## src/rtl/dt_integrator.sv

```systemverilog
// dt_integrator: rebuilds an absolute temperature from scaled dT samples, periodically re-anchored
module dt_integrator #(
  parameter int RESYNC_MAX = 64
) (
  input  logic              clk,
  input  logic              rst_n,
  input  logic              init,
  input  logic signed [7:0] T_anchor,
  input  logic              anchor_valid,
  input  logic signed [7:0] dT_in,
  input  logic              dT_valid,
  input  logic [7:0]        k_dt,
  output logic signed [7:0] T_hat,
  output logic              t_valid,
  input  logic              t_ready,
  output logic              resync_req,
  output logic              sat_flag
);
  localparam int CW = $clog2(RESYNC_MAX + 1);
  typedef enum logic {IDLE, TRACK} state_t;
  state_t state_q, state_d;
  logic signed [7:0] acc_q, acc_d, t_hat_q, t_hat_d;
  logic [CW-1:0] cnt_q, cnt_d;
  logic t_valid_q, t_valid_d, pending_q, pending_d, resync_q, resync_d, sat_q, sat_d;
  logic [2:0] k;
  logic signed [16:0] sum;
  logic integ, upd, clamped;
  always_comb begin
    k = (k_dt > 8'd7) ? 3'd7 : k_dt[2:0];
    sum = $signed({{9{acc_q[7]}}, acc_q}) + ($signed({{9{dT_in[7]}}, dT_in}) <<< k);
    clamped = (sum > 17'sd127) || (sum < -17'sd128);
    integ = (state_q == TRACK) && dT_valid && !anchor_valid && !init;
    upd = anchor_valid || integ;
    state_d = state_q;
    acc_d = acc_q;
    cnt_d = cnt_q;
    resync_d = resync_q;
    sat_d = sat_q;
    t_hat_d = t_hat_q;
    t_valid_d = t_valid_q;
    pending_d = pending_q;
    if (anchor_valid) begin
      state_d = TRACK;
      acc_d = T_anchor;
      cnt_d = '0;
      resync_d = 1'b0;
      sat_d = 1'b0;
    end else if (integ) begin
      acc_d = clamped ? (sum[16] ? 8'h80 : 8'h7f) : sum[7:0];
      sat_d = sat_q || clamped;
      cnt_d = (cnt_q == CW'(RESYNC_MAX)) ? cnt_q : cnt_q + CW'(1);
      resync_d = resync_q || (cnt_d == CW'(RESYNC_MAX));
    end
    // a blocked slot keeps T_hat frozen; the newest acc goes out once it frees up
    if (!t_valid_q || t_ready) begin
      t_valid_d = pending_q || upd;
      t_hat_d = (pending_q || upd) ? acc_d : t_hat_q;
      pending_d = 1'b0;
    end else begin
      pending_d = pending_q || upd;
    end
    if (init) begin
      state_d = IDLE;
      acc_d = acc_q;
      sat_d = sat_q;
      t_hat_d = t_hat_q;
      t_valid_d = 1'b0;
      pending_d = 1'b0;
      cnt_d = '0;
      resync_d = 1'b0;
    end
  end
  always_ff @(posedge clk or negedge rst_n) begin
    if (!rst_n) begin
      state_q <= IDLE;
      acc_q <= '0;
      t_hat_q <= '0;
      t_valid_q <= 1'b0;
      pending_q <= 1'b0;
      cnt_q <= '0;
      resync_q <= 1'b0;
      sat_q <= 1'b0;
    end else begin
      state_q <= state_d;
      acc_q <= acc_d;
      t_hat_q <= t_hat_d;
      t_valid_q <= t_valid_d;
      pending_q <= pending_d;
      cnt_q <= cnt_d;
      resync_q <= resync_d;
      sat_q <= sat_d;
    end
  end
  assign T_hat = t_hat_q;
  assign t_valid = t_valid_q;
  assign resync_req = resync_q;
  assign sat_flag = sat_q;
endmodule

```

## config.mk

```make
export PLATFORM = asap7
export DESIGN_NAME = dt_integrator
export DESIGN_NICKNAME = d
export VERILOG_FILES = /design/src/rtl/dt_integrator.sv
export SDC_FILE = /design/constraint.sdc
export NUM_CORES = 1
export LEC_CHECK = 0
export BUFFER_PORTS_ARGS = -buffer_cell BUFx2_ASAP7_75t_R
export CORE_AREA = 1 1 11.6 11.8
export CORNER = TC
export CTS_CLUSTER_DIAMETER = 15
export DETAILED_ROUTE_END_ITERATION = 16
export DIE_AREA = 0 0 12.6 12.8
export GPL_TIMING_DRIVEN = 0
export PLACE_DENSITY = 0.72
export SLEW_MARGIN = 5
export SYNTH_ARGS = -nofsm -noshare
export SYNTH_HDL_FRONTEND = slang
export SYNTH_SLANG_ARGS = --single-unit
```

## constraint.sdc

```tcl
# times in ps, capacitances in fF
create_clock -name clk -period 650 [get_ports clk]
set_input_delay 32.5 -clock clk [delete_from_list [all_inputs] [get_ports clk]]
set_output_delay 32.5 -clock clk [all_outputs]
set_load 2 [all_outputs]
```

# Word level (Yosys, flattened, before mapping)
# Cells that the tools add are included.
# Widths: inputs -> output; s select.
# word_totals
mem_bits_rw	0
rom_bits	0
memories	0
output_inout_bits	11
register_bits	28
in_bits	30
elab_cells	55
latch_bits	0
# op_classes
magnitude_cmp	3
n_reduce_logical	18
mux	20
n_addsub	2
n_bitwise	1
multipliers	0
shifts	1
div	0
n_eq_ne	2
# op_table
operator	count
$mux 8	4
$mux 7	4
$add 8x17->17	1
$gt 17x8->1 const B	1
$lt 17x8->1 const B	1
$sshl 8x3->17	1
$eq 7x7->1 const B	2
$mux 1	11
$gt 8x3->1 const B	1
$add 7x1->7 const B	1
$logic_or 1x1->1	6
$reduce_bool 2->1	3
$logic_and 1x1->1	3
$logic_not 1->1	3
$mux 3	1
$reduce_and 3->1	1
$reduce_bool 3->1	1
$reduce_and 2->1	1
$not 1->1	1

# Depth between registers and ports, before layout
# Gate-level depths: netlist of run 1.
# depth
ltp_word	9
ltp_mapped	21

# Least setup slack after synthesis of run 1
# OpenSTA, ideal clock, no wires.
# synth_path
path_kind	input-to-reg
startpoint	input port k_dt[3]
endpoint	register t_hat_q[0], in the netlist T_hat[0]
n_path_buf	2
path_stages	21
t_required_ps	631.2
arrival_ps	663.0
slack_ps	-31.8
cell_sequence	OR5x1 BUFx6f OA21x2 OA211x2 BUFx2 FAx1 INVx1 MAJx2 AOI221x1 MAJx2 AO21x1 OA21x2 AND5x1 OAI21x1 FAx1 INVx1 AND4x1 AND4x1 OA211x2 OA21x2 OA21x2
# synth_via
elab_chain_cells	9
elab_cells_between_ends	11
# synth_lines
item	line_no	source
from (decl)	12	input logic [7:0] k_dt,
$gt 8x3->1 *	29	k = (k_dt > 8'd7) ? 3'd7 : k_dt[2:0];
$mux 3 *	29	
$sshl 8x3->17 *	30	sum = $signed({{9{acc_q[7]}}, acc_q}) + ($signed({{9{dT_in[7]}}, dT_in}) <<< k);
$add 8x17->17 *	30	
$gt 17x8->1 / $lt 17x8->1 (equally long branches)	31	clamped = (sum > 17'sd127) || (sum < -17'sd128);
$logic_or 1x1->1	31	
$mux 8 *	49	acc_d = clamped ? (sum[16] ? 8'h80 : 8'h7f) : sum[7:0];
$mux 8 *	48	end else if (integ) begin
$mux 8 *	42	if (anchor_valid) begin
to (signal assigned)	86	t_hat_q <= t_hat_d;
to (decl)	22	logic signed [7:0] acc_q, acc_d, t_hat_q, t_hat_d;
# Every way passes the cells marked *; elsewhere a longest branch is shown, timed or not.
# A chain may end at the register's enable or synchronous reset.

# Worst setup path after layout of run 1
# layout_path
startpoint	input port k_dt[3]
endpoint	register acc_q[2]
# layout_via
elab_chain_cells	9
elab_cells_between_ends	11
# layout_lines
item	line_no	source
$gt 8x3->1 *	29	
$mux 3 *	29	
$sshl 8x3->17 *	30	
$add 8x17->17 *	30	
$gt 17x8->1 / $lt 17x8->1 (equally long branches)	31	
$logic_or 1x1->1	31	
$mux 8 *	49	
$mux 8 *	48	
$mux 8 *	42	
to (signal assigned)	76	acc_q <= '0;
to (signal assigned)	85	acc_q <= acc_d;
to (decl)	22	
# Marked as above.

==> impl_metrics.json, run 1 <==
{
  "layout.nets": 497,
  "grt_pass1_vias": 3336,
  "cpPeakStageDelay_ps": 57,
  "dpl.hpwl_um": 742,
  "finalPower_w": 0.000158,
  "drtIter0Drc": 77,
  "via_per_inst": 6.77,
  "hold_viol": 0,
  "worst_slack_ps": 7.73,
  "reg2reg_depth": 18,
  "num_antenna_cells": 0,
  "r2r_slack_ps": 36,
  "synthArstFlopShare": 1.00,
  "drive_gt1_frac": 0.425,
  "vias": 3672,
  "tightest_slew_ps": 120,
  "clk_latency_ps": 52,
  "fmax_mhz": 1560,
  "p_per_area_nw_per_um2": 2860,
  "utilization": 0.499,
  "required_ps": 701,
  "initial_core_util": 0.425,
  "crit_buf_inv": 4,
  "overflow": 0,
  "placed_area_um2": 53.3,
  "crit_path_end_kind": "flip-flop",
  "routabilityCongestion": 0.555,
  "cp-endpoint": "acc_q[2]",
  "maxCapViolCount": 0,
  "p_leak_nw": 43.2,
  "rows": 39,
  "drv_slew": 0,
  "htreeDepth": 1,
  "finalCritPeriodShare": 0.988,
  "ios": 41,
  "min_path_type": "in -> reg",
  "yosysSeqAreaShare": 0.225,
  "routed_wl_um": 918,
  "fin_worst_skew_ps": 5.34,
  "clock_sinks": 28,
  "synth_area_um2": 47.1,
  "grt_util_all_layers": 0.0690,
  "drtPass1Iterations": 4,
  "fin_crit_ps": 642,
  "status": "completed",
  "die_w_um": 12.6,
  "timing_worst_setup_path_type": "in -> reg",
  "synth_ff_type": "DFFASRHQNx1",
  "core_area_um2": 111,
  "synth.distinct_cells": 42,
  "fin_hold_ws_ps": 3.64,
  "relSlewSlack": 0.625,
  "grt_start_max_net_pins": 29,
  "cp_cell_sequence": "BUFx12f > OR5x1 > BUFx6f > OR4x1 > NOR3x2 > FAx1 > INVx1 > AO22x1 > AOI221x1 > MAJx2 > AO21x2 > OA21x2 > OR5x1 > OAI21x1 > FAx1 > INVx1 > OR5x1 > NOR3x1 > OAI21x1 > OA21x2 > OA22x2",
  "root_buffer": "BUFx2",
  "fin_area_um2": 55.3,
  "wire_per_inst_um": 1.69,
  "drc": 0,
  "area_delta_synth_final_pct": 17.6,
  "antenna_left": 0,
  "worstPathArrival_ps": 693,
  "grt_pass1_wl_um": 1540,
  "fillCellCount": 587,
  "critPathTopFamily": "simple AND/OR/NAND/NOR gates",
  "tritoncts.num_buffers": 3,
  "yosysWarnings": 1,
  "cts_tree": "built",
  "slowest_stage": "OR5x1",
  "design.die.area_um2": 161,
  "port_buffers": 37,
  "cp_max_fo": 7,
  "setup_viol": 0,
  "timing.rr.start": "acc_q[0]",
  "cp.depth": 21,
  "cp-start-kind": "primary input",
  "startpoint": "k_dt[3]",
  "syn_avg_cell_area_um2": 0.122,
  "path_clk_slew_ps": 45,
  "peakVddDrop_mv": 1.68,
  "die_h_um": 12.8,
  "syn_inst": 385,
  "crit_path_frequent_cell": "OR5x1",
  "cts_max_path_buffers": 2,
  "r2r_end": "acc_q[2]",
  "pre_cts_slack_ps": -63.4,
  "rsz0062_at_grt": "yes",
  "ys_seq_elements": 28
}
-- timing repair --
action,CTS,global route
hold buffers,1,0
endpoints found under the hold margin,28,0
setup buffers,3,6
gates resized for setup,4,9
endpoints found under the setup margin,13,14
cloned,1,1
pin swaps,5,18
-- report_power, final --
group	leakage [nW]	internal (W)	switching, W
Clock	0.443	0.00000997	0.0000146
Combinational	38.0	0.0000409	0.0000429
Sequential	4.76	0.0000458	0.00000417
-- through the flow --
step           setup TNS, ps  std cells
2_1_floorplan          -48.8        412
3_3_place_gp            -757        527
3_5_place_dp            -843        527
4_1_cts                    0        535
5_1_grt                 -185        542
6_report                   0        542
-- worst reg2reg max path: stages (launching register included) --
cell         delay (ps)
DFFASRHQNx1          63
BUFx2                35
NOR3x2               22
FAx1                 25
INVx1                23
AO22x1               29
AOI221x1             24
MAJx2                36
AO21x2               29
OA21x2               27
OR5x1                42
OAI21x1              14
FAx1                 49
INVx1                17
OR5x1                57
NOR3x1               32
OAI21x1              28
OA21x2               36
OA22x2               27
-- area by class of cell --
cell class / count / area (um2) / area share
tie: 28 / 1.22 / 0.0221
inverter: 39 / 1.71 / 0.0308
multi-input combinational: 292 / 33.1 / 0.598
timing repair buffer: 48 / 3.92 / 0.0709
clock buffer: 4 / 0.394 / 0.00711
buffer: 25 / 2.13 / 0.0385
tap: 78 / 2.27 / 0.0411
sequential: 28 / 10.6 / 0.192
-- cell usage in the layout, fill, tap and decap left out, types with 7 or more instances in the layout --
cell type	count
XNOR2x2	15
TIEHIx1	28
NAND2x1	24
OA211x2	7
OR2x2	14
AND3x1	13
AND2x2	13
AO21x1	32
NOR2x1	11
OAI21x1	21
OA21x2	42
OR3x1	20
BUFx2	58
AOI21x1	10
DFFASRHQNx1	28
BUFx3	14
INVx1	39
-- worst min path at each step --
stage,startpoint,to,slack [ps],depth (start not counted)
after floorplan,rst_n,T_hat[0],11,0
after global placement,rst_n,t_valid,56,1
after detailed placement,rst_n,pending_q,56,1
after CTS,t_ready,t_valid,2,3
after global routing,t_ready,t_valid,1,3
final,t_ready,t_valid,4,3
-- layer usage --
metal	routed length [um]	part of all wire	global-route usage	vias to the layer above
M1	-	-	-	1482
M6	0	0	0	0
M2	365	0.40	0.169	1984
M3	457	0.50	0.139	188
M4	76	0.083	0.0117	18
M5	18	0.020	0.0150	0
M7	0	0	0	-
-- cells by family (layout without fill, tap and decap cells) --
family,Yosys count,after routing,share of synthesized area
flip-flops,28,28,0.225
AND/OR/NAND/NOR,121,122,0.247
other,1,28,0.000929
adder cells (fa/ha/maj),6,6,0.0198
buffers and inverters,65,116,0.0830
AO/OA/AOI/OAI,141,141,0.345
XOR/XNOR,23,23,0.0790
-- flip-flops by register name (all words and copies together), names as in the netlist --
register,flops
pending_q,1
sat_flag,1
T_hat,8
t_valid,1
resync_req,1
state_q,1
cnt_q,7
acc_q,8
-- synth_stat cells (all sizes together), types with 2 or more instances --
cell / count / area [um2]
AND3: 13 / 1.14
INV: 39 / 1.71
AO221: 2 / 0.292
AND4: 4 / 0.408
DFFASRHQN: 28 / 10.6
OA21: 42 / 4.29
AO32: 5 / 0.583
AND2: 13 / 1.14
XOR2: 6 / 0.962
NAND3: 2 / 0.321
AOI21: 10 / 1.17
AOI211: 4 / 0.700
MAJ: 4 / 0.525
BUF: 26 / 2.20
OA211: 7 / 0.816
OR5: 6 / 0.700
NOR3: 6 / 1.09
AO21: 33 / 2.89
FA: 2 / 0.408
OA22: 4 / 0.583
OAI21: 21 / 2.45
OA31: 5 / 1.09
XNOR2: 17 / 2.76
OR2: 14 / 1.22
NAND2: 24 / 2.10
OR4: 5 / 0.510
NOR2: 13 / 1.14
AO22: 2 / 0.262
OR3: 20 / 1.75
Note: power is estimated with default switching activity, not from simulation.
==> run 2, diff against run 1 <==
- clock period: 650 -> 560 ps (I/O delays scaled with it)
==> impl_metrics.json, run 2 (synthesis results as in run 1) <==
{
  "fmax_mhz": 1590,
  "grt_util_all_layers": 0.0690,
  "fin_worst_skew_ps": 5.21,
  "p_leak_nw": 43.3,
  "die_w_um": 12.6,
  "die_h_um": 12.8,
  "vias": 3631,
  "root_buffer": "BUFx2",
  "timing_worst_setup_path_type": "in -> reg",
  "overflow": 0,
  "status": "finished, violations left",
  "num_antenna_cells": 0,
  "fin_area_um2": 55.3,
  "utilization": 0.498,
  "clock_sinks": 28,
  "clk_latency_ps": 51,
  "wirelength_m2_um": 375,
  "p_per_area_nw_per_um2": 3200,
  "via_per_inst": 6.71,
  "tritoncts.num_buffers": 3,
  "area_delta_synth_final_pct": 17.4,
  "violations": "setup timing",
  "routed-wl-m3_um": 453,
  "setup_viol": 15,
  "drc": 0,
  "crit_path_end_kind": "flip-flop",
  "layout_common_cells": "BUFx2, OA21x2, INVx1",
  "final_cells": 541,
  "port_buffers": 37,
  "placed_area_um2": 53.3,
  "crit_path_frequent_cell": "OA21x2",
  "core_area_um2": 111,
  "ios": 41,
  "initial_core_util": 0.425,
  "cpPeakStageDelay_ps": 58,
  "antenna_left": 0,
  "hold_viol": 0,
  "reg2reg_depth": 18,
  "cp-start-kind": "primary input",
  "routabilityCongestion": 0.552,
  "cts_tree": "built",
  "finalCritPeriodShare": 1.12,
  "design.die.area_um2": 161,
  "grt_pass1_wl_um": 1530,
  "tightest_slew_ps": 125,
  "r2r_slack_ps": -47,
  "timing.rr.start": "acc_q[0]",
  "grt_start_max_net_pins": 29,
  "wire_per_inst_um": 1.71,
  "slowest_stage": "OR5x1",
  "cts_max_path_buffers": 2,
  "required_ps": 595,
  "fin_crit_ps": 629,
  "drtPass1Iterations": 4,
  "drv_slew": 0,
  "relSlewSlack": 0.611,
  "rows": 39,
  "place_inst": 527,
  "worstPathArrival_ps": 664,
  "dpl.hpwl_um": 737,
  "maxCapViolCount": 0,
  "drtIter0Drc": 76,
  "routed_wl_um": 924,
  "min_path_type": "in -> async",
  "cp_max_fo": 5,
  "peakVddDrop_mv": 1.54,
  "r2r_end": "acc_q[1]",
  "layout_commonest_cell": "BUFx2",
  "m4RoutedLength_um": 75,
  "worst_slack_ps": -68.9,
  "drive_gt1_frac": 0.423,
  "cp_cell_sequence": "BUFx12f > OR5x1 > BUFx6f > OR4x1 > NOR3x2 > FAx1 > INVx1 > AO22x1 > AOI221x1 > MAJx2 > AO21x2 > OA21x2 > OR5x1 > OAI21x1 > FAx1 > INVx1 > OR5x1 > NOR3x1 > OA21x2 > OA21x2 > OA21x2",
  "rsz0062_at_grt": "yes",
  "path_clk_slew_ps": 44,
  "fin_hold_ws_ps": 0.0365,
  "htreeDepth": 1,
  "layout.nets": 497,
  "grt_pass1_vias": 3354
}
==> run 2: cell types whose count changed in the layout (fill, tap and decap cells not counted) <==
cell	previous run	this run
BUFx3	14	11
BUFx6f	2	4
BUFx2	58	59
BUFx8	1	0
==> run 2: timing repair <==
action	in CTS	in global routing
setup buffers	6	1
hold endpoints to repair	30	0
resized for setup	16	0
hold buffers	2	0
gates cloned	2	0
pin swaps	26	18
endpoints found under the setup margin	15	15
==> run 2: worst max-delay path by stage <==
stage	start	to	slack, ps	cells after the start
after floorplan	k_dt[3]	T_hat[3]	-93	20
after global placement	k_dt[3]	acc_q[3]	-143	21
final	k_dt[5]	acc_q[4]	-69	21
after CTS	k_dt[5]	acc_q[2]	-77	21
after global routing	k_dt[5]	T_hat[4]	-86	21
after detailed placement	k_dt[3]	acc_q[3]	-147	21
==> run 2: layout make-up <==
class / count / area [um2]
fill: 582 / 55.6
multi-input combinational: 292 / 33.1
sequential: 28 / 10.6
timing repair buffer: 47 / 3.82
buffer: 26 / 2.33
tap: 78 / 2.27
inverter: 39 / 1.71
tie: 28 / 1.22
clock buffer: 3 / 0.219
==> run 2: routing by layer <==
| layer | track usage | vias up | part of all wire |
|---|---|---|---|
| M7 | 0 | - | 0 |
| M6 | 0 | 0 | 0 |
| M5 | 0.0158 | 0 | 0.021 |
| M4 | 0.0124 | 16 | 0.081 |
| M3 | 0.141 | 164 | 0.49 |
| M2 | 0.165 | 1970 | 0.41 |
| M1 | - | 1481 | - |
==> run 2: worst max-delay path: cells and delay by family <==
kind / cells / cell delay [ps]
buffers and inverters: 4 / 78
AOI/OAI and AO/OA: 8 / 191
and+or+nand+nor: 6 / 256
adders and majority gates: 3 / 108
==> run 2: power by group <==
| group | switching, W | internal [W] |
|---|---|---|
| Combinational | 0.0000496 | 0.0000474 |
| Sequential | 0.00000484 | 0.0000532 |
| Clock | 0.0000164 | 0.00000564 |
==> run 2: through the flow <==
stage / TNS (ps) / total power (W) / setup slack, ps
after floorplan: -1292 / 0.000137 / -92.9
after global placement: -2090 / 0.000153 / -143
after detailed placement: -2153 / 0.000154 / -147
after CTS: -1071 / 0.000178 / -77.0
after global routing: -1203 / 0.000184 / -85.5
final: -935 / 0.000177 / -68.9
==> run 3, diff against run 2 <==
- CELL_PAD_IN_SITES_DETAIL_PLACEMENT: unset -> 0
- CELL_PAD_IN_SITES_GLOBAL_PLACEMENT: unset -> 1
- PLACE_DENSITY: 0.72 -> 0.86
==> impl_metrics.json, run 3 (synthesis results as in run 1) <==
{
  "violations": "setup timing",
  "port_buffers": 37,
  "required_ps": 611,
  "fin_area_um2": 55.4,
  "p_per_area_nw_per_um2": 3340,
  "hold_viol": 0,
  "tritoncts.num_buffers": 3,
  "drv_slew": 0,
  "fin_worst_skew_ps": 5.85,
  "rows": 39,
  "overflow": 0,
  "fillCellCount": 587,
  "via_per_inst": 6.83,
  "worstPathArrival_ps": 678,
  "fin_crit_ps": 626,
  "path_clk_slew_ps": 46,
  "worst_slack_ps": -66.5,
  "clock_sinks": 28,
  "maxCapViolCount": 0,
  "drc": 0,
  "cts_tree": "built",
  "drive_gt1_frac": 0.422,
  "relSlewSlack": 0.602,
  "grt_pass1_vias": 3406,
  "fin_hold_ws_ps": 1.20,
  "area_delta_synth_final_pct": 17.7,
  "dpl.hpwl_um": 760,
  "num_antenna_cells": 0,
  "core_area_um2": 111,
  "die_h_um": 12.8,
  "peakVddDrop_mv": 2.04,
  "cp-start-kind": "primary input",
  "vias": 3689,
  "layout_common_cells": "BUFx2, OA21x2, INVx1",
  "crit_path_end_kind": "flip-flop",
  "setup_viol": 15,
  "seq_area_um2": 10.6,
  "routabilityCongestion": 0.553,
  "initial_core_util": 0.425,
  "layout.nets": 495,
  "grt_use_m4": 0.0102,
  "finalCritPeriodShare": 1.12,
  "drtPass1Iterations": 3,
  "grt_util_all_layers": 0.0703,
  "layout_commonest_cell": "BUFx2",
  "clk_latency_ps": 52,
  "design.die.area_um2": 161,
  "final_cells": 540,
  "fmax_mhz": 1600,
  "wire_per_inst_um": 1.74,
  "finalPower_w": 0.000185,
  "grt_start_max_net_pins": 29,
  "cp_max_fo": 7,
  "use_m3": 0.148,
  "p_leak_nw": 43.3,
  "min_path_type": "in -> async",
  "grt_use_m2": 0.166,
  "cts_max_path_buffers": 2,
  "timing_worst_setup_path_type": "in -> reg",
  "grt.busiest_layer": "M2",
  "rsz0062_at_grt": "yes",
  "grt_pass1_wl_um": 1570,
  "tns_ps": -919,
  "htreeDepth": 1,
  "die_w_um": 12.6,
  "place_inst": 527,
  "status": "finished, violations left",
  "tightest_slew_ps": 127,
  "drtIter0Drc": 66,
  "routed_wl_um": 939,
  "root_buffer": "BUFx2",
  "multi_input_area_um2": 33.1,
  "ios": 41,
  "placed_area_um2": 53.3,
  "antenna_left": 0
}
[run 3: cell types whose count changed in the layout (fill, tap and decap cells not counted)]
cell     change
BUFx3        -1
BUFx8        +1
BUFx2        -1
BUFx12f      +1
BUFx6f       -1
[run 3: cell type report]
type / instances / share of cell area
clock buffer: 4 / 0.00711
tie: 28 / 0.0221
inverter: 39 / 0.0308
multi-input combinational: 292 / 0.597
sequential: 28 / 0.192
buffer: 25 / 0.0395
timing repair buffer: 46 / 0.0708
tap: 78 / 0.0411
[run 3: final timing paths]
| kind | startpoint | endpoint | slack, ps | cells after the start |
|---|---|---|---|---|
| worst max-delay path | k_dt[3] | acc_q[1] | -66 | 21 |
| worst min register to register | resync_req | resync_req | 56 | 1 |
| worst max register to register | acc_q[0] | acc_q[1] | -46 | 18 |
| max in group asynchronous | rst_n | acc_q[4] | 526 | 2 |
| worst min-delay path | rst_n | T_hat[1] | 1 | 2 |
| min in group clk | T_anchor[6] | T_hat[6] | 8 | 3 |
[run 3: worst max-delay path, stage by stage]
cell and delay (ps):
BUFx12f 13, OR5x1 54, BUFx6f 26, OR4x1 51
NOR3x2 21, FAx1 24, INVx1 22, AO22x1 27
AOI221x1 24, MAJx2 35, AO21x2 27, OA21x2 25
OR5x1 41, OAI21x1 14, FAx1 48, INVx1 17
OR5x1 58, NOR3x1 32, OAI21x1 27, OA21x2 32
OA22x2 27
[run 3: through the flow]
step	util	setup WS [ps]
finish	0.500	-66.5
global route	0.500	-87.2
CTS	0.498	-78.2
detailed placement	0.480	-148
global placement	0.480	-144
floorplan	-	-92.9
[run 3: repair_timing]
item,CTS,global route
cloned,2,0
setup endpoints to repair,15,15
gates resized for setup,15,4
setup buffers,5,1
pin swaps,22,19
hold endpoints to repair,30,0
hold buffers,2,0
[run 3: metal layers]
metal	wire, um	vias to the layer above
M6	0	0
M1	-	1478
M3	485	155
M4	60	20
M5	21	0
M2	372	2036
M7	0	-
[run 3: power breakdown]
| part | internal, W | switching, W | leakage (nW) | total, W |
|---|---|---|---|---|
| clock | 0.0000116 | 0.0000175 | 0.443 | 0.0000291 |
| sequential | 0.0000531 | 0.00000500 | 4.76 | 0.0000581 |
| combinational | 0.0000478 | 0.0000497 | 38.1 | 0.0000976 |
